## config.mk

```make
export PLATFORM = asap7
export DESIGN_NAME = membus_id_arbiter_flat
export DESIGN_NICKNAME = d
export VERILOG_FILES = /design/src/rtl/membus_id_arbiter_if.sv /design/src/rtl/membus_id_arbiter.sv /design/src/flat_wrapper.sv
export SDC_FILE = /design/constraint.sdc
export NUM_CORES = 1
export LEC_CHECK = 0
export BUFFER_PORTS_ARGS = -buffer_cell BUFx2_ASAP7_75t_R
export CAP_MARGIN = 20
export CORE_AREA = 1.2 1.2 17.5 17.7
export CORNER = TC
export CTS_BUF_LIST = BUFx8_ASAP7_75t_R BUFx16f_ASAP7_75t_R
export DETAILED_ROUTE_END_ITERATION = 8
export DIE_AREA = 0 0 18.7 18.9
export REMOVE_ABC_BUFFERS = 1
export SYNTH_ARGS = -nofsm -noshare
export SYNTH_HDL_FRONTEND = slang
export SYNTH_SLANG_ARGS = --single-unit
```

## constraint.sdc

```tcl
# times in ps, capacitances in fF
create_clock -name clk -period 280 [get_ports clk]
set_input_delay 28 -clock clk [delete_from_list [all_inputs] [get_ports clk]]
set_output_delay 28 -clock clk [all_outputs]
set_load 1 [all_outputs]
```

## src/rtl/membus_id_arbiter_if.sv

```systemverilog
// Membus bundle between the core fetch/data ports, the arbiter and the merged master side.
// slave = arbiter view, master = environment (core + mmio_controller) view.
interface membus_id_arbiter_if #(
    parameter int unsigned DATA_WIDTH = 64,
    parameter int unsigned ADDR_WIDTH = 64
);
    localparam int unsigned MASK_WIDTH = DATA_WIDTH / 8;

    logic                  i_valid;
    logic                  i_ready;
    logic [ADDR_WIDTH-1:0] i_addr;
    logic                  i_rvalid;
    logic [DATA_WIDTH-1:0] i_rdata;

    logic                  d_valid;
    logic                  d_ready;
    logic [ADDR_WIDTH-1:0] d_addr;
    logic                  d_wen;
    logic [DATA_WIDTH-1:0] d_wdata;
    logic [MASK_WIDTH-1:0] d_wmask;
    logic                  d_rvalid;
    logic [DATA_WIDTH-1:0] d_rdata;

    logic                  m_valid;
    logic                  m_ready;
    logic [ADDR_WIDTH-1:0] m_addr;
    logic                  m_wen;
    logic [DATA_WIDTH-1:0] m_wdata;
    logic [MASK_WIDTH-1:0] m_wmask;
    logic                  m_rvalid;
    logic [DATA_WIDTH-1:0] m_rdata;

    modport slave (
        input  i_valid, i_addr,
        input  d_valid, d_addr, d_wen, d_wdata, d_wmask,
        input  m_ready, m_rvalid, m_rdata,
        output i_ready, i_rvalid, i_rdata,
        output d_ready, d_rvalid, d_rdata,
        output m_valid, m_addr, m_wen, m_wdata, m_wmask
    );

    modport master (
        output i_valid, i_addr,
        output d_valid, d_addr, d_wen, d_wdata, d_wmask,
        output m_ready, m_rvalid, m_rdata,
        input  i_ready, i_rvalid, i_rdata,
        input  d_ready, d_rvalid, d_rdata,
        input  m_valid, m_addr, m_wen, m_wdata, m_wmask
    );
endinterface

```

## src/rtl/membus_id_arbiter.sv

```systemverilog
// Fetch/data Membus merger with in-order response routing via a tag FIFO and a fetch starvation guard.
// Define ID_ARB_PERF_EN to add the perf_i_grants / perf_d_grants / perf_stall_cycles counters.
module membus_id_arbiter #(
    parameter int unsigned DATA_WIDTH      = 64,
    parameter int unsigned ADDR_WIDTH      = 64,
    parameter int unsigned MAX_OUTSTANDING = 4,
    parameter int unsigned STARVE_LIMIT    = 8
) (
    input  logic                      clk,
    input  logic                      rst,
    membus_id_arbiter_if.slave        bus,
    output logic                      err_orphan
`ifdef ID_ARB_PERF_EN
    ,
    output logic [31:0]               perf_i_grants,
    output logic [31:0]               perf_d_grants,
    output logic [31:0]               perf_stall_cycles
`endif
);
    localparam int unsigned MASK_WIDTH = DATA_WIDTH / 8;
    localparam int unsigned PTR_W      = $clog2(MAX_OUTSTANDING);
    localparam int unsigned CNT_W      = PTR_W + 1;
    localparam int unsigned STV_W      = (STARVE_LIMIT > 0) ? $clog2(STARVE_LIMIT + 1) : 1;

    logic [MAX_OUTSTANDING-1:0] tag_q, tag_d;
    logic [PTR_W-1:0]           wr_ptr_q, wr_ptr_d;
    logic [PTR_W-1:0]           rd_ptr_q, rd_ptr_d;
    logic [CNT_W-1:0]           count_q, count_d;
    logic [STV_W-1:0]           starve_q, starve_d;
    logic                       err_q, err_d;

    logic full, starved, sel_i, req_ok, accept, pop, fifo_empty;

    // Grant selection, handshakes and payload mux
    always_comb begin
        fifo_empty = (count_q == CNT_W'(0));
        full       = (count_q == CNT_W'(MAX_OUTSTANDING));
        starved    = (STARVE_LIMIT != 0) && (starve_q >= STV_W'(STARVE_LIMIT));
        sel_i      = bus.i_valid & (~bus.d_valid | starved);
        req_ok     = ~rst & ~full;
        accept     = req_ok & (bus.i_valid | bus.d_valid) & bus.m_ready;
        pop        = ~rst & bus.m_rvalid & ~fifo_empty;

        bus.m_valid = req_ok & (bus.i_valid | bus.d_valid);
        bus.i_ready = req_ok & bus.m_ready & sel_i;
        bus.d_ready = req_ok & bus.m_ready & bus.d_valid & ~sel_i;

        bus.m_addr  = ADDR_WIDTH'(bus.d_addr);
        bus.m_wen   = bus.d_wen;
        bus.m_wdata = DATA_WIDTH'(bus.d_wdata);
        bus.m_wmask = MASK_WIDTH'(bus.d_wmask);
        if (sel_i) begin
            bus.m_addr  = ADDR_WIDTH'(bus.i_addr);
            bus.m_wen   = 1'b0;
            bus.m_wdata = DATA_WIDTH'(0);
            bus.m_wmask = MASK_WIDTH'(0);
        end

        bus.i_rvalid = pop & tag_q[rd_ptr_q];
        bus.d_rvalid = pop & ~tag_q[rd_ptr_q];
        bus.i_rdata  = bus.m_rdata;
        bus.d_rdata  = bus.m_rdata;
    end

    // Tag FIFO, starvation counter and orphan flag next state
    always_comb begin
        tag_d    = tag_q;
        wr_ptr_d = wr_ptr_q;
        rd_ptr_d = rd_ptr_q;
        count_d  = count_q;
        starve_d = starve_q;
        err_d    = err_q;

        if (accept) begin
            tag_d[wr_ptr_q] = sel_i;
            wr_ptr_d        = wr_ptr_q + PTR_W'(1);
        end
        if (pop) begin
            rd_ptr_d = rd_ptr_q + PTR_W'(1);
        end
        case ({accept, pop})
            2'b10:   count_d = count_q + CNT_W'(1);
            2'b01:   count_d = count_q - CNT_W'(1);
            default: count_d = count_q;
        endcase

        if (!bus.i_valid || (accept && sel_i)) begin
            starve_d = STV_W'(0);
        end else if (accept && (starve_q < STV_W'(STARVE_LIMIT))) begin
            starve_d = starve_q + STV_W'(1);
        end

        if (bus.m_rvalid && fifo_empty) begin
            err_d = 1'b1;
        end
    end

    always_ff @(posedge clk) begin
        if (rst) begin
            tag_q    <= '0;
            wr_ptr_q <= '0;
            rd_ptr_q <= '0;
            count_q  <= '0;
            starve_q <= '0;
            err_q    <= 1'b0;
        end else begin
            tag_q    <= tag_d;
            wr_ptr_q <= wr_ptr_d;
            rd_ptr_q <= rd_ptr_d;
            count_q  <= count_d;
            starve_q <= starve_d;
            err_q    <= err_d;
        end
    end

    assign err_orphan = err_q;

`ifdef ID_ARB_PERF_EN
    logic [31:0] perf_i_q, perf_i_d;
    logic [31:0] perf_d_q, perf_d_d;
    logic [31:0] perf_stall_q, perf_stall_d;

    // Free-running grant and stall counters, wrapping at 2^32
    always_comb begin
        perf_i_d     = perf_i_q;
        perf_d_d     = perf_d_q;
        perf_stall_d = perf_stall_q;
        if (accept && sel_i)  perf_i_d = perf_i_q + 32'(1);
        if (accept && !sel_i) perf_d_d = perf_d_q + 32'(1);
        if ((bus.i_valid || bus.d_valid) && !accept) perf_stall_d = perf_stall_q + 32'(1);
    end

    always_ff @(posedge clk) begin
        if (rst) begin
            perf_i_q     <= '0;
            perf_d_q     <= '0;
            perf_stall_q <= '0;
        end else begin
            perf_i_q     <= perf_i_d;
            perf_d_q     <= perf_d_d;
            perf_stall_q <= perf_stall_d;
        end
    end

    assign perf_i_grants     = perf_i_q;
    assign perf_d_grants     = perf_d_q;
    assign perf_stall_cycles = perf_stall_q;
`endif
endmodule

```

## src/flat_wrapper.sv

```systemverilog
// flat-port wrapper written by rule: the top's interface ports become plain ports
module membus_id_arbiter_flat 
#(
    parameter int unsigned DATA_WIDTH      = 64,
    parameter int unsigned ADDR_WIDTH      = 64,
    parameter int unsigned MAX_OUTSTANDING = 4,
    parameter int unsigned STARVE_LIMIT    = 8
)
  (clk, rst, err_orphan, bus_i_valid, bus_i_addr, bus_d_valid, bus_d_addr, bus_d_wen, bus_d_wdata, bus_d_wmask, bus_m_ready, bus_m_rvalid, bus_m_rdata, bus_i_ready, bus_i_rvalid, bus_i_rdata, bus_d_ready, bus_d_rvalid, bus_d_rdata, bus_m_valid, bus_m_addr, bus_m_wen, bus_m_wdata, bus_m_wmask);
  membus_id_arbiter_if #(.DATA_WIDTH(DATA_WIDTH), .ADDR_WIDTH(ADDR_WIDTH)) bus_i ();
  input  logic clk;
  input  logic rst;
  output logic err_orphan;
  input wire logic [$bits(bus_i.i_valid)-1:0] bus_i_valid;
  input wire logic [$bits(bus_i.i_addr)-1:0] bus_i_addr;
  input wire logic [$bits(bus_i.d_valid)-1:0] bus_d_valid;
  input wire logic [$bits(bus_i.d_addr)-1:0] bus_d_addr;
  input wire logic [$bits(bus_i.d_wen)-1:0] bus_d_wen;
  input wire logic [$bits(bus_i.d_wdata)-1:0] bus_d_wdata;
  input wire logic [$bits(bus_i.d_wmask)-1:0] bus_d_wmask;
  input wire logic [$bits(bus_i.m_ready)-1:0] bus_m_ready;
  input wire logic [$bits(bus_i.m_rvalid)-1:0] bus_m_rvalid;
  input wire logic [$bits(bus_i.m_rdata)-1:0] bus_m_rdata;
  output wire logic [$bits(bus_i.i_ready)-1:0] bus_i_ready;
  output wire logic [$bits(bus_i.i_rvalid)-1:0] bus_i_rvalid;
  output wire logic [$bits(bus_i.i_rdata)-1:0] bus_i_rdata;
  output wire logic [$bits(bus_i.d_ready)-1:0] bus_d_ready;
  output wire logic [$bits(bus_i.d_rvalid)-1:0] bus_d_rvalid;
  output wire logic [$bits(bus_i.d_rdata)-1:0] bus_d_rdata;
  output wire logic [$bits(bus_i.m_valid)-1:0] bus_m_valid;
  output wire logic [$bits(bus_i.m_addr)-1:0] bus_m_addr;
  output wire logic [$bits(bus_i.m_wen)-1:0] bus_m_wen;
  output wire logic [$bits(bus_i.m_wdata)-1:0] bus_m_wdata;
  output wire logic [$bits(bus_i.m_wmask)-1:0] bus_m_wmask;
  assign bus_i.i_valid = bus_i_valid;
  assign bus_i.i_addr = bus_i_addr;
  assign bus_i.d_valid = bus_d_valid;
  assign bus_i.d_addr = bus_d_addr;
  assign bus_i.d_wen = bus_d_wen;
  assign bus_i.d_wdata = bus_d_wdata;
  assign bus_i.d_wmask = bus_d_wmask;
  assign bus_i.m_ready = bus_m_ready;
  assign bus_i.m_rvalid = bus_m_rvalid;
  assign bus_i.m_rdata = bus_m_rdata;
  assign bus_i_ready = bus_i.i_ready;
  assign bus_i_rvalid = bus_i.i_rvalid;
  assign bus_i_rdata = bus_i.i_rdata;
  assign bus_d_ready = bus_i.d_ready;
  assign bus_d_rvalid = bus_i.d_rvalid;
  assign bus_d_rdata = bus_i.d_rdata;
  assign bus_m_valid = bus_i.m_valid;
  assign bus_m_addr = bus_i.m_addr;
  assign bus_m_wen = bus_i.m_wen;
  assign bus_m_wdata = bus_i.m_wdata;
  assign bus_m_wmask = bus_i.m_wmask;
  membus_id_arbiter #(.DATA_WIDTH(DATA_WIDTH), .ADDR_WIDTH(ADDR_WIDTH), .MAX_OUTSTANDING(MAX_OUTSTANDING), .STARVE_LIMIT(STARVE_LIMIT)) u_core (.clk(clk), .rst(rst), .bus(bus_i), .err_orphan(err_orphan));
endmodule
```

==> results of run 1 <==
[power by group]
part / internal [µW] / switching, µW
Sequential: 73.4 / 3.71
Clock: 48.3 / 23.2
Combinational: 135 / 86.9
Total: 257 / 114
[cells in the final DEF, fill, tap and decap left out]
cell,synthesis,final
BUFx12f,0,1
DFFHQNx2,0,1
DFFHQNx1,16,15
OA21x2,1,1
XOR2x2,1,1
NOR3x1,1,1
BUFx2,151,347
NAND2x2,1,1
AND2x2,145,135
OAI21x1,1,1
AND4x1,6,6
AND5x1,3,3
INVx2,1,1
AND2x4,1,11
BUFx10,0,1
OR4x1,3,3
AOI21x1,3,3
AO21x1,75,74
OA211x2,3,3
XNOR2x2,6,6
OR2x2,3,3
BUFx16f,0,1
AND3x2,0,1
BUFx8,0,4
NOR2x1,7,7
AND3x1,6,5
BUFx6f,2,2
OR3x1,8,8
NAND2x1,4,4
INVx1,13,13
AO21x2,0,1
BUFx3,1,13
[state kept, by name, summed over array words and instances, names as in the netlist]
signal / flops
u_core.wr_ptr_q: 2
u_core.tag_q: 4
u_core.starve_q: 4
u_core.err_orphan: 1
u_core.count_q: 3
u_core.rd_ptr_q: 2
[worst max-delay path: stages (launching register included)]
cell and delay [ps]:
DFFHQNx1 60, AO21x2 39, BUFx12f 27, AO21x1 44, BUFx3 21
[cell families after synthesis]
group,after synthesis
buf+inv,168
compound gates,83
simple gates,188
flops,16
xor+xnor,7
[Yosys cell counts]
library cell  count
OR4x1             3
AND3x1            6
INVx2             1
INVx1            13
BUFx2           151
BUFx6f            2
OA21x2            1
AO21x1           75
OAI21x1           1
DFFHQNx1         16
NOR2x1            7
AOI21x1           3
AND4x1            6
XOR2x2            1
OA211x2           3
OR3x1             8
NOR3x1            1
AND2x2          145
AND5x1            3
XNOR2x2           6
NAND2x1           4
AND2x4            1
BUFx3             1
OR2x2             3
NAND2x2           1
[per-layer routing]
layer	global-route usage	vias up
M7	0	-
M1	-	1775
M4	0.179	305
M5	0.207	160
M6	0.0794	18
M2	0.205	2287
M3	0.0990	586
[repair_timing]
item | CTS | global route
setup endpoints to repair | 51 | 118
gates resized for setup | 5 | 22
gates cloned | 0 | 1
setup buffers | 1 | 6
pin swaps | 0 | 5
[through the flow]
| step | setup WS, ps | TNS [ps] | total power (µW) | area [µm²] |
|---|---|---|---|---|
| finish | -16.8 | -535 | 371 | 63.1 |
| global placement | 33.8 | 0 | 294 | 60.6 |
| global route | -19.6 | -476 | 385 | 63.1 |
| detailed placement | 31.1 | 0 | 294 | 60.6 |
| CTS | -1.00 | -3.70 | 366 | 61.6 |
| floorplan | -251 | -28983 | 179 | 30.7 |
[final cells by class]
class / count / area (µm²) / area share
inverter: 14 / 0.627 / 0.00994
clock buffer: 4 / 0.700 / 0.0111
timing repair buffer: 365 / 27.5 / 0.436
multi-input combinational: 278 / 26.1 / 0.413
tap: 120 / 3.50 / 0.0555
sequential: 16 / 4.68 / 0.0742
[worst max path at each step]
stage / start / end / slack, ps / cells after the start
3_3_place_gp: u_core.count_q[1] / u_core.count_q[1] / 34 / 5
4_1_cts: u_core.starve_q[3] / bus_m_addr[41] / -1 / 5
2_1_floorplan: u_core.starve_q[3] / u_core.starve_q[1] / -251 / 3
3_5_place_dp: u_core.count_q[1] / u_core.count_q[1] / 31 / 5
6_report: u_core.starve_q[3] / bus_m_addr[41] / -17 / 4
5_1_grt: u_core.starve_q[3] / bus_m_addr[41] / -20 / 4
==> metrics.md, run 1 <==
| Metric | Value |
|---|---|
| Max FO, Critical Path | 81 |
| Hold Crit Start | rst |
| Die width | 18.7 µm |
| Clk root buf | BUFx8 |
| RSZ-0062 raised after global routing | yes |
| Fin util | 0.240 |
| DRT Pass-1 Iters | 4 |
| IO Count | 542 |
| Wl on M2 | 1.16 mm |
| Setup Skew | 1.10 ps |
| Worst reg-to-reg path cell count | 6 |
| Drt first-iter violations | 44 |
| Final Net Count | 949 |
| Yosys top cell area share | 0.301 |
| CP arrival | 269 ps |
| Final-report max-slew violation count | 0 |
| Hold depth | 3 |
| Reg2reg setup slack | 21 ps |
| Inserted Diodes | 0 |
| Compound-gate portion of the synthesized area | 0.178 |
| Tmin final | 297 ps |
| PnR worst setup slack | -16.8 ps |
| Slew margin rel. | 0.634 |
| Final hold violation count | 0 |
| Vias in the first global route | 4763 |
| Register area share after synthesis | 0.111 |
| Clock slew at reported path FFs | 14 ps |
| Detail Route Antenna Nets | 0 |
| Xor-xnor portion of the synthesized cell area | 0.0266 |
| Clk buf depth | 2 |
| Unique masters post-synth | 25 |
| GPL Wtd Cong | 0.602 |
| Hold_ws | 27.4 ps |
| Worst vdd ir | 3.34 mV |
| Final Cycle Share | 1.06 |
| Drt total wl | 4.33 mm |
| CP Launch Type | flip-flop |
| Post-DP HPWL | 4.02 mm |
| Finished Layout Cells | 797 |
| M3 routed WL | 719 µm |
| Post-synth top area cell | AND2x2 |
| Placeable Area | 263 µm² |
| Mapped Avg Cell Area | 0.0912 µm² |
| Synth Instances | 462 |
| RR Endpoint | u_core.count_q[1] |
| Port bufs | 349 |
| Synth warn | 1 |
| Required @ worst endpoint | 252 ps |
| Simple-Gate Fraction of Synth Area | 0.400 |
| # hold bufs at CTS | 0 |
| Clk Latency, worst-skew pair | 43 ps |
| Remaining DRCs | 0 |
| Share of cells above drive strength 1 | 0.789 |
| Via count | 5131 |
| DR WL/cell | 5.43 µm |
| First-pass GRT wire length | 5.15 mm |
| WS Path Type | reg -> out |
| Sink Count | 16 |
| Vias per cell | 6.44 |
| Max cap viols | 0 |
| DR WL M4 | 1.10 mm |
| Placed insts | 785 |
| Fill count | 1305 |
| Hold Crit Class | in -> reg |
| Hold EP | u_core.count_q[0] |
| Largest net degree at the start of global routing | 82 |
| Failing checks | setup timing |
| RR Startpoint | u_core.count_q[1] |
| Area growth, synth to finish | 49.7% |
| Slew @ Worst Pin | 117 ps |
| Largest family of logic cells by synthesized area | simple AND/OR/NAND/NOR gates |
| Site Rows | 60 |
| Post-Syn Area | 42.1 µm² |
| H-tree levels | 1 |
| PwrDens | 5880 nW/µm² |
| Gr ovfl total | 0 |
| Initial core utilization | 0.160 |
| Adder-Cell Fraction of Synth Area | 0 |
| Global Route Usage Sum | 0.138 |
| CP endpoint kind | output pin |
| Leakage | 0.0603 µW |
| TritonCTS Buffers | 3 |
| TritonCTS clock tree | done |
| #FFs+latches synth | 16 |
| Fmax | 3370 MHz |
| Final setup violation count | 53 |
| Area contributors post-synth | AND2x2 30%, BUFx2 26%, AO21x1 16% |
| Top Layer Used | M7 |
| Die Ht | 18.9 µm |
| Die area | 353 µm² |
| Outcome | finished with violations |
Note: power is estimated with default switching activity, not from simulation.
==> run 2, diff against run 1 <==
--- a/config.mk
+++ b/config.mk
@@ -7,11 +7,11 @@
 export LEC_CHECK = 0
 export BUFFER_PORTS_ARGS = -buffer_cell BUFx2_ASAP7_75t_R
 export CAP_MARGIN = 20
-export CORE_AREA = 1.2 1.2 17.5 17.7
+export CORE_AREA = 1.2 1.2 17.4 17.6
 export CORNER = TC
 export CTS_BUF_LIST = BUFx8_ASAP7_75t_R BUFx16f_ASAP7_75t_R
 export DETAILED_ROUTE_END_ITERATION = 8
-export DIE_AREA = 0 0 18.7 18.9
+export DIE_AREA = 0 0 18.6 18.8
 export REMOVE_ABC_BUFFERS = 1
 export SYNTH_ARGS = -nofsm -noshare
 export SYNTH_HDL_FRONTEND = slang
==> constraint.sdc (replaced) <==
# times in ps, capacitances in fF
create_clock -name clk -period 270 [get_ports clk]
set_input_delay 27 -clock clk [delete_from_list [all_inputs] [get_ports clk]]
set_output_delay 27 -clock clk [all_outputs]
set_load 1 [all_outputs]
==> run 2 against run 1 <==
Via count up 2.0%; first-iteration DRC count up 55%; critical path type unchanged; register-to-register slack better by 19 ps; worst setup slack better by 9.5 ps; hold slack worse by 6.6 ps; sequential share of layout area down 0.48 points; final cell count up 0.13%; the flow still finishes with violations (setup timing); critical path depth up 3; die area down 1.1%.
==> metrics.md, run 2 (same netlist as run 1, synthesis figures left out) <==
| Metric | Value |
|---|---|
| Outcome | finished with violations |
| Failing checks | setup timing |
| DR WL/cell | 5.02 µm |
| Remaining DRCs | 0 |
| Area growth, synth to finish | 59.6% |
| WS Path Type | reg -> out |
| DR WL M4 | 1.10 mm |
| Fin util | 0.257 |
| Wl on M2 | 916 µm |
| Worst reg-to-reg path cell count | 5 |
| Final setup violation count | 69 |
| Detail Route Antenna Nets | 0 |
| Sink Count | 16 |
| RSZ-0062 raised after global routing | yes |
| IO Count | 542 |
| H-tree levels | 1 |
| Inserted Diodes | 0 |
| PwrDens | 5930 nW/µm² |
| PnR worst setup slack | -7.26 ps |
| Initial core utilization | 0.161 |
| Fmax | 3610 MHz |
| Via count | 5236 |
| Global Route Usage Sum | 0.125 |
| RR Endpoint | u_core.count_q[1] |
| Drt first-iter violations | 68 |
| Max FO, Critical Path | 15 |
| First-pass GRT wire length | 4.69 mm |
| Final-report max-slew violation count | 0 |
| Hold Crit Class | in -> reg |
| Vias in the first global route | 4853 |
| Setup Skew | 1.66 ps |
| Share of cells above drive strength 1 | 0.788 |
| GPL Wtd Cong | 0.615 |
| Hold depth | 3 |
| CP endpoint kind | output pin |
| Vias per cell | 6.56 |
| TritonCTS Buffers | 3 |
| Leakage | 0.0673 µW |
| M3 routed WL | 784 µm |
| Most frequent cells in the layout | 308 x BUFx2, 100 x AND2x2, 74 x AO21x1, 46 x AND2x4, 32 x BUFx3 |
| Fill count | 1267 |
| Most common cell after layout, fill and taps aside | BUFx2 |
| Final Net Count | 951 |
| Post-DP HPWL | 3.60 mm |
| Die area | 350 µm² |
| TritonCTS clock tree | done |
| Final hold violation count | 0 |
| Reg2reg setup slack | 40 ps |
| Drt total wl | 4.01 mm |
| Slew @ Worst Pin | 73.0 ps |
| Tmin final | 277 ps |
| Max cap viols | 0 |
| Die Ht | 18.8 µm |
| Top Layer Used | M7 |
| Biggest regs | u_core.starve_q x4, u_core.tag_q x4, u_core.count_q x3 |
| Gr ovfl total | 0 |
| CP Launch Type | flip-flop |
| Worst vdd ir | 2.45 mV |
| Slew margin rel. | 0.772 |
| Final Cycle Share | 1.03 |
| Placeable Area | 262 µm² |
| Hold Crit Start | rst |
| # hold bufs at CTS | 0 |
| Hold EP | u_core.count_q[2] |
| Die width | 18.6 µm |
| Clk root buf | BUFx8 |
| Required @ worst endpoint | 243 ps |
| Port bufs | 349 |
| CP arrival | 250 ps |
| Overall power | 399 µW |
| Site Rows | 60 |
| Clk Latency, worst-skew pair | 44 ps |
| Clock slew at reported path FFs | 14 ps |
| Largest net degree at the start of global routing | 74 |
| Clk buf depth | 2 |
| RR Startpoint | u_core.count_q[2] |
| DRT Pass-1 Iters | 4 |
run 2: changes by cell type in the layout (fill, tap and decap cells not counted), moves of 18 or more:
cell / before / now
BUFx6f: 2 / 20
BUFx2: 347 / 308
AND2x2: 135 / 100
AND2x4: 11 / 46
BUFx3: 13 / 32
run 2: how the worst max path moves through the flow:
| stage | start | end | slack (ps) | cells past startpoint |
|---|---|---|---|---|
| after global placement | u_core.starve_q[3] | bus_m_addr[33] | 27 | 5 |
| after detailed placement | u_core.starve_q[3] | bus_m_addr[28] | 21 | 5 |
| final | u_core.starve_q[3] | bus_m_addr[4] | -7 | 7 |
| after floorplan | u_core.starve_q[3] | u_core.starve_q[1] | -261 | 3 |
| after global routing | u_core.starve_q[3] | bus_m_addr[7] | -15 | 7 |
| after CTS | u_core.starve_q[3] | bus_m_addr[8] | -3 | 4 |
run 2: through the flow:
step | setup TNS, ps | cell area [µm²] | instances | setup WS (ps) | hold WS [ps]
5_1_grt | -893 | 67.2 | 798 | -14.7 | 22.0
3_5_place_dp | 0 | 60.7 | 786 | 21.5 | 54.2
3_3_place_gp | 0 | 60.7 | 786 | 26.8 | 54.2
4_1_cts | -50.7 | 63.9 | 791 | -2.69 | 20.7
2_1_floorplan | -30314 | 30.7 | 308 | -261 | 24.1
6_report | -263 | 67.2 | 798 | -7.26 | 20.8
run 2: worst max-delay path: stages (launching register included):
cell,delay [ps]
DFFHQNx1,54
BUFx3,22
AOI21x1,11
BUFx6f,26
BUFx12f,22
AND2x2,22
AO21x1,22
BUFx2,23
run 2: area by class of cell:
cell class                 instances  area [µm²]  area share
sequential                        16        4.67      0.0694
inverter                          14       0.627     0.00933
clock buffer                       3       0.525     0.00781
timing repair buffer             367        29.8       0.443
multi-input combinational        278        28.1       0.418
tap                              120        3.50      0.0520
run 2: report_power, final:
group,total (µW),internal (µW),switching (µW)
clock network,60.7,37.8,22.9
logic,259,159,99.5
registers,79.1,76.0,3.16
total,399,273,126
run 2: what timing repair did:
action	4_1_cts	5_1_grt
setup buffers	2	2
gates resized for setup	69	56
cloned	0	5
setup endpoints to repair	139	133
pin swaps	8	11
run 2: metal layers:
metal  GRT usage  vias up
M4         0.182      441
M3         0.103      584
M6        0.0632       24
M5         0.184      125
M1             -     1778
M7             0        -
M2         0.162     2284
==> run 3, diff against run 2 <==
==> constraint.sdc (replaced) <==
# times in ps, capacitances in fF
create_clock -name clk -period 270 [get_ports clk]
set_input_delay 27 -clock clk [delete_from_list [all_inputs] [get_ports clk]]
set_output_delay 27 -clock clk [all_outputs]
set_load 5 [all_outputs]
==> run 3 against run 2 <==
The run still ends with setup timing unresolved; first-iteration DRC count decreased by 35%; flip-flop and latch count did not move; clock power barely moved; non-clock buffer count is 8 higher; sequential power about the same; wire length up 0.67%; highest routed layer unchanged.
==> metrics.md, run 3 (same netlist as run 1, synthesis figures left out) <==
| Metric | Value |
|---|---|
| Site Rows | 60 |
| Final Cycle Share | 1.03 |
| CP Launch Type | flip-flop |
| TritonCTS clock tree | done |
| Fin util | 0.270 |
| Largest stage delay, worst path | 59 ps |
| IO Count | 542 |
| Tmin final | 278 ps |
| Final-report max-slew violation count | 0 |
| Post-DP HPWL | 3.60 mm |
| Fmax | 3600 MHz |
| Max FO, Critical Path | 35 |
| Die area | 350 µm² |
| Detail Route Antenna Nets | 0 |
| Top Layer Used | M7 |
| Final setup violation count | 87 |
| Most frequent CP cell | BUFx3 |
| Drt total wl | 4.04 mm |
| Remaining DRCs | 0 |
| Placed insts | 784 |
| Leakage | 0.0748 µW |
| Finished Layout Cells | 806 |
| Most frequent cells in the layout | 211 x BUFx2, 113 x AND2x2, 104 x BUFx3, 73 x AO21x1, 33 x AND2x4 |
| H-tree levels | 1 |
| Vias in the first global route | 4841 |
| Max cap viols | 0 |
| TritonCTS Buffers | 3 |
| Clock slew at reported path FFs | 13 ps |
| DR WL/cell | 5.01 µm |
| Placeable Area | 262 µm² |
| Most common cell after layout, fill and taps aside | BUFx2 |
| Final Net Count | 959 |
| Share of cells above drive strength 1 | 0.792 |
| Wl on M2 | 974 µm |
| Setup total negative slack | -244 ps |
| Initial core utilization | 0.161 |
| Critical path cell sequence | AO21x2 > BUFx3 > BUFx12f > AND3x1 > BUFx3 |
| Hold_ws | 20.6 ps |
| Required @ worst endpoint | 243 ps |
| First-pass GRT wire length | 4.82 mm |
| DRT Pass-1 Iters | 4 |
| Slew margin rel. | 0.817 |
| Inserted Diodes | 0 |
| M3 routed WL | 807 µm |
| Vias per cell | 6.62 |
| Worst vdd ir | 2.70 mV |
| Area growth, synth to finish | 67.7% |
| Dpl ws | 22.1 ps |
| Clk root buf | BUFx8 |
| PwrDens | 7090 nW/µm² |
| CP endpoint kind | output pin |
| RSZ-0062 raised after global routing | yes |
| Final hold violation count | 0 |
| WS Path Type | reg -> out |
| CP arrival | 251 ps |
| PnR worst setup slack | -7.84 ps |
| Clk buf depth | 2 |
| Port bufs | 349 |
| Largest net degree at the start of global routing | 37 |
| Slew @ Worst Pin | 58.7 ps |
| Drt first-iter violations | 44 |
| Hold Crit Class | in -> reg |
| Sink Count | 16 |
| GPL Wtd Cong | 0.597 |
| Via count | 5338 |
| Setup Skew | 1.17 ps |
| CP max stage cell | DFFHQNx1 |
| Die width | 18.6 µm |
| Clk Latency, worst-skew pair | 43 ps |
| Failing checks | setup timing |
| Global Route Usage Sum | 0.129 |
| Gr ovfl total | 0 |
| Outcome | finished with violations |
| Biggest regs | u_core.starve_q x4, u_core.tag_q x4, u_core.count_q x3 |
| Die Ht | 18.8 µm |
| DR WL M4 | 1.06 mm |
run 3: worst max-delay path: cells and delay by family, from the launching register on:
| family | cells | cell delay (ps) |
|---|---|---|
| compound gates | 1 | 36 |
| buf+inv | 3 | 73 |
| flops | 1 | 59 |
| simple gates | 1 | 32 |
run 3: layout make-up:
class                   count  area, µm²
repair buffers            375       34.0
fillers                  1224        191
clock buffers               3      0.525
inverters                  14      0.627
flip-flops and latches     16       4.67
well taps                 120       3.50
multi-input cells         278       27.4
run 3: worst paths after layout:
path / startpoint / end / slack [ps] / depth (start not counted)
max: u_core.starve_q[3] / bus_d_ready / -8 / 5
min reg2reg: u_core.tag_q[3] / u_core.tag_q[3] / 74 / 2
max reg2reg: u_core.count_q[0] / u_core.count_q[1] / 36 / 5
min: rst / u_core.wr_ptr_q[1] / 21 / 3
run 3: repair_timing:
action	4_1_cts	5_1_grt
setup endpoints to repair	140	140
gates cloned	6	0
setup buffers	11	2
resized for setup	176	97
pin swaps	6	8
hold buffers	0	0
run 3: power breakdown:
group / internal (µW) / switching [µW]
Combinational: 185 / 176
Sequential: 76.0 / 3.40
Clock: 37.8 / 22.6
run 3: stage by stage:
step,area (µm²),total power (µW)
floorplan,30.7,258
global placement,60.6,381
detailed placement,60.6,382
CTS,67.9,485
global route,70.7,515
finish,70.7,501
run 3: routing by layer:
layer / track usage / vias to the layer above
M7: 0 / -
M6: 0.0614 / 14
M5: 0.183 / 130
M4: 0.175 / 431
M3: 0.111 / 587
M2: 0.180 / 2382
M1: - / 1794
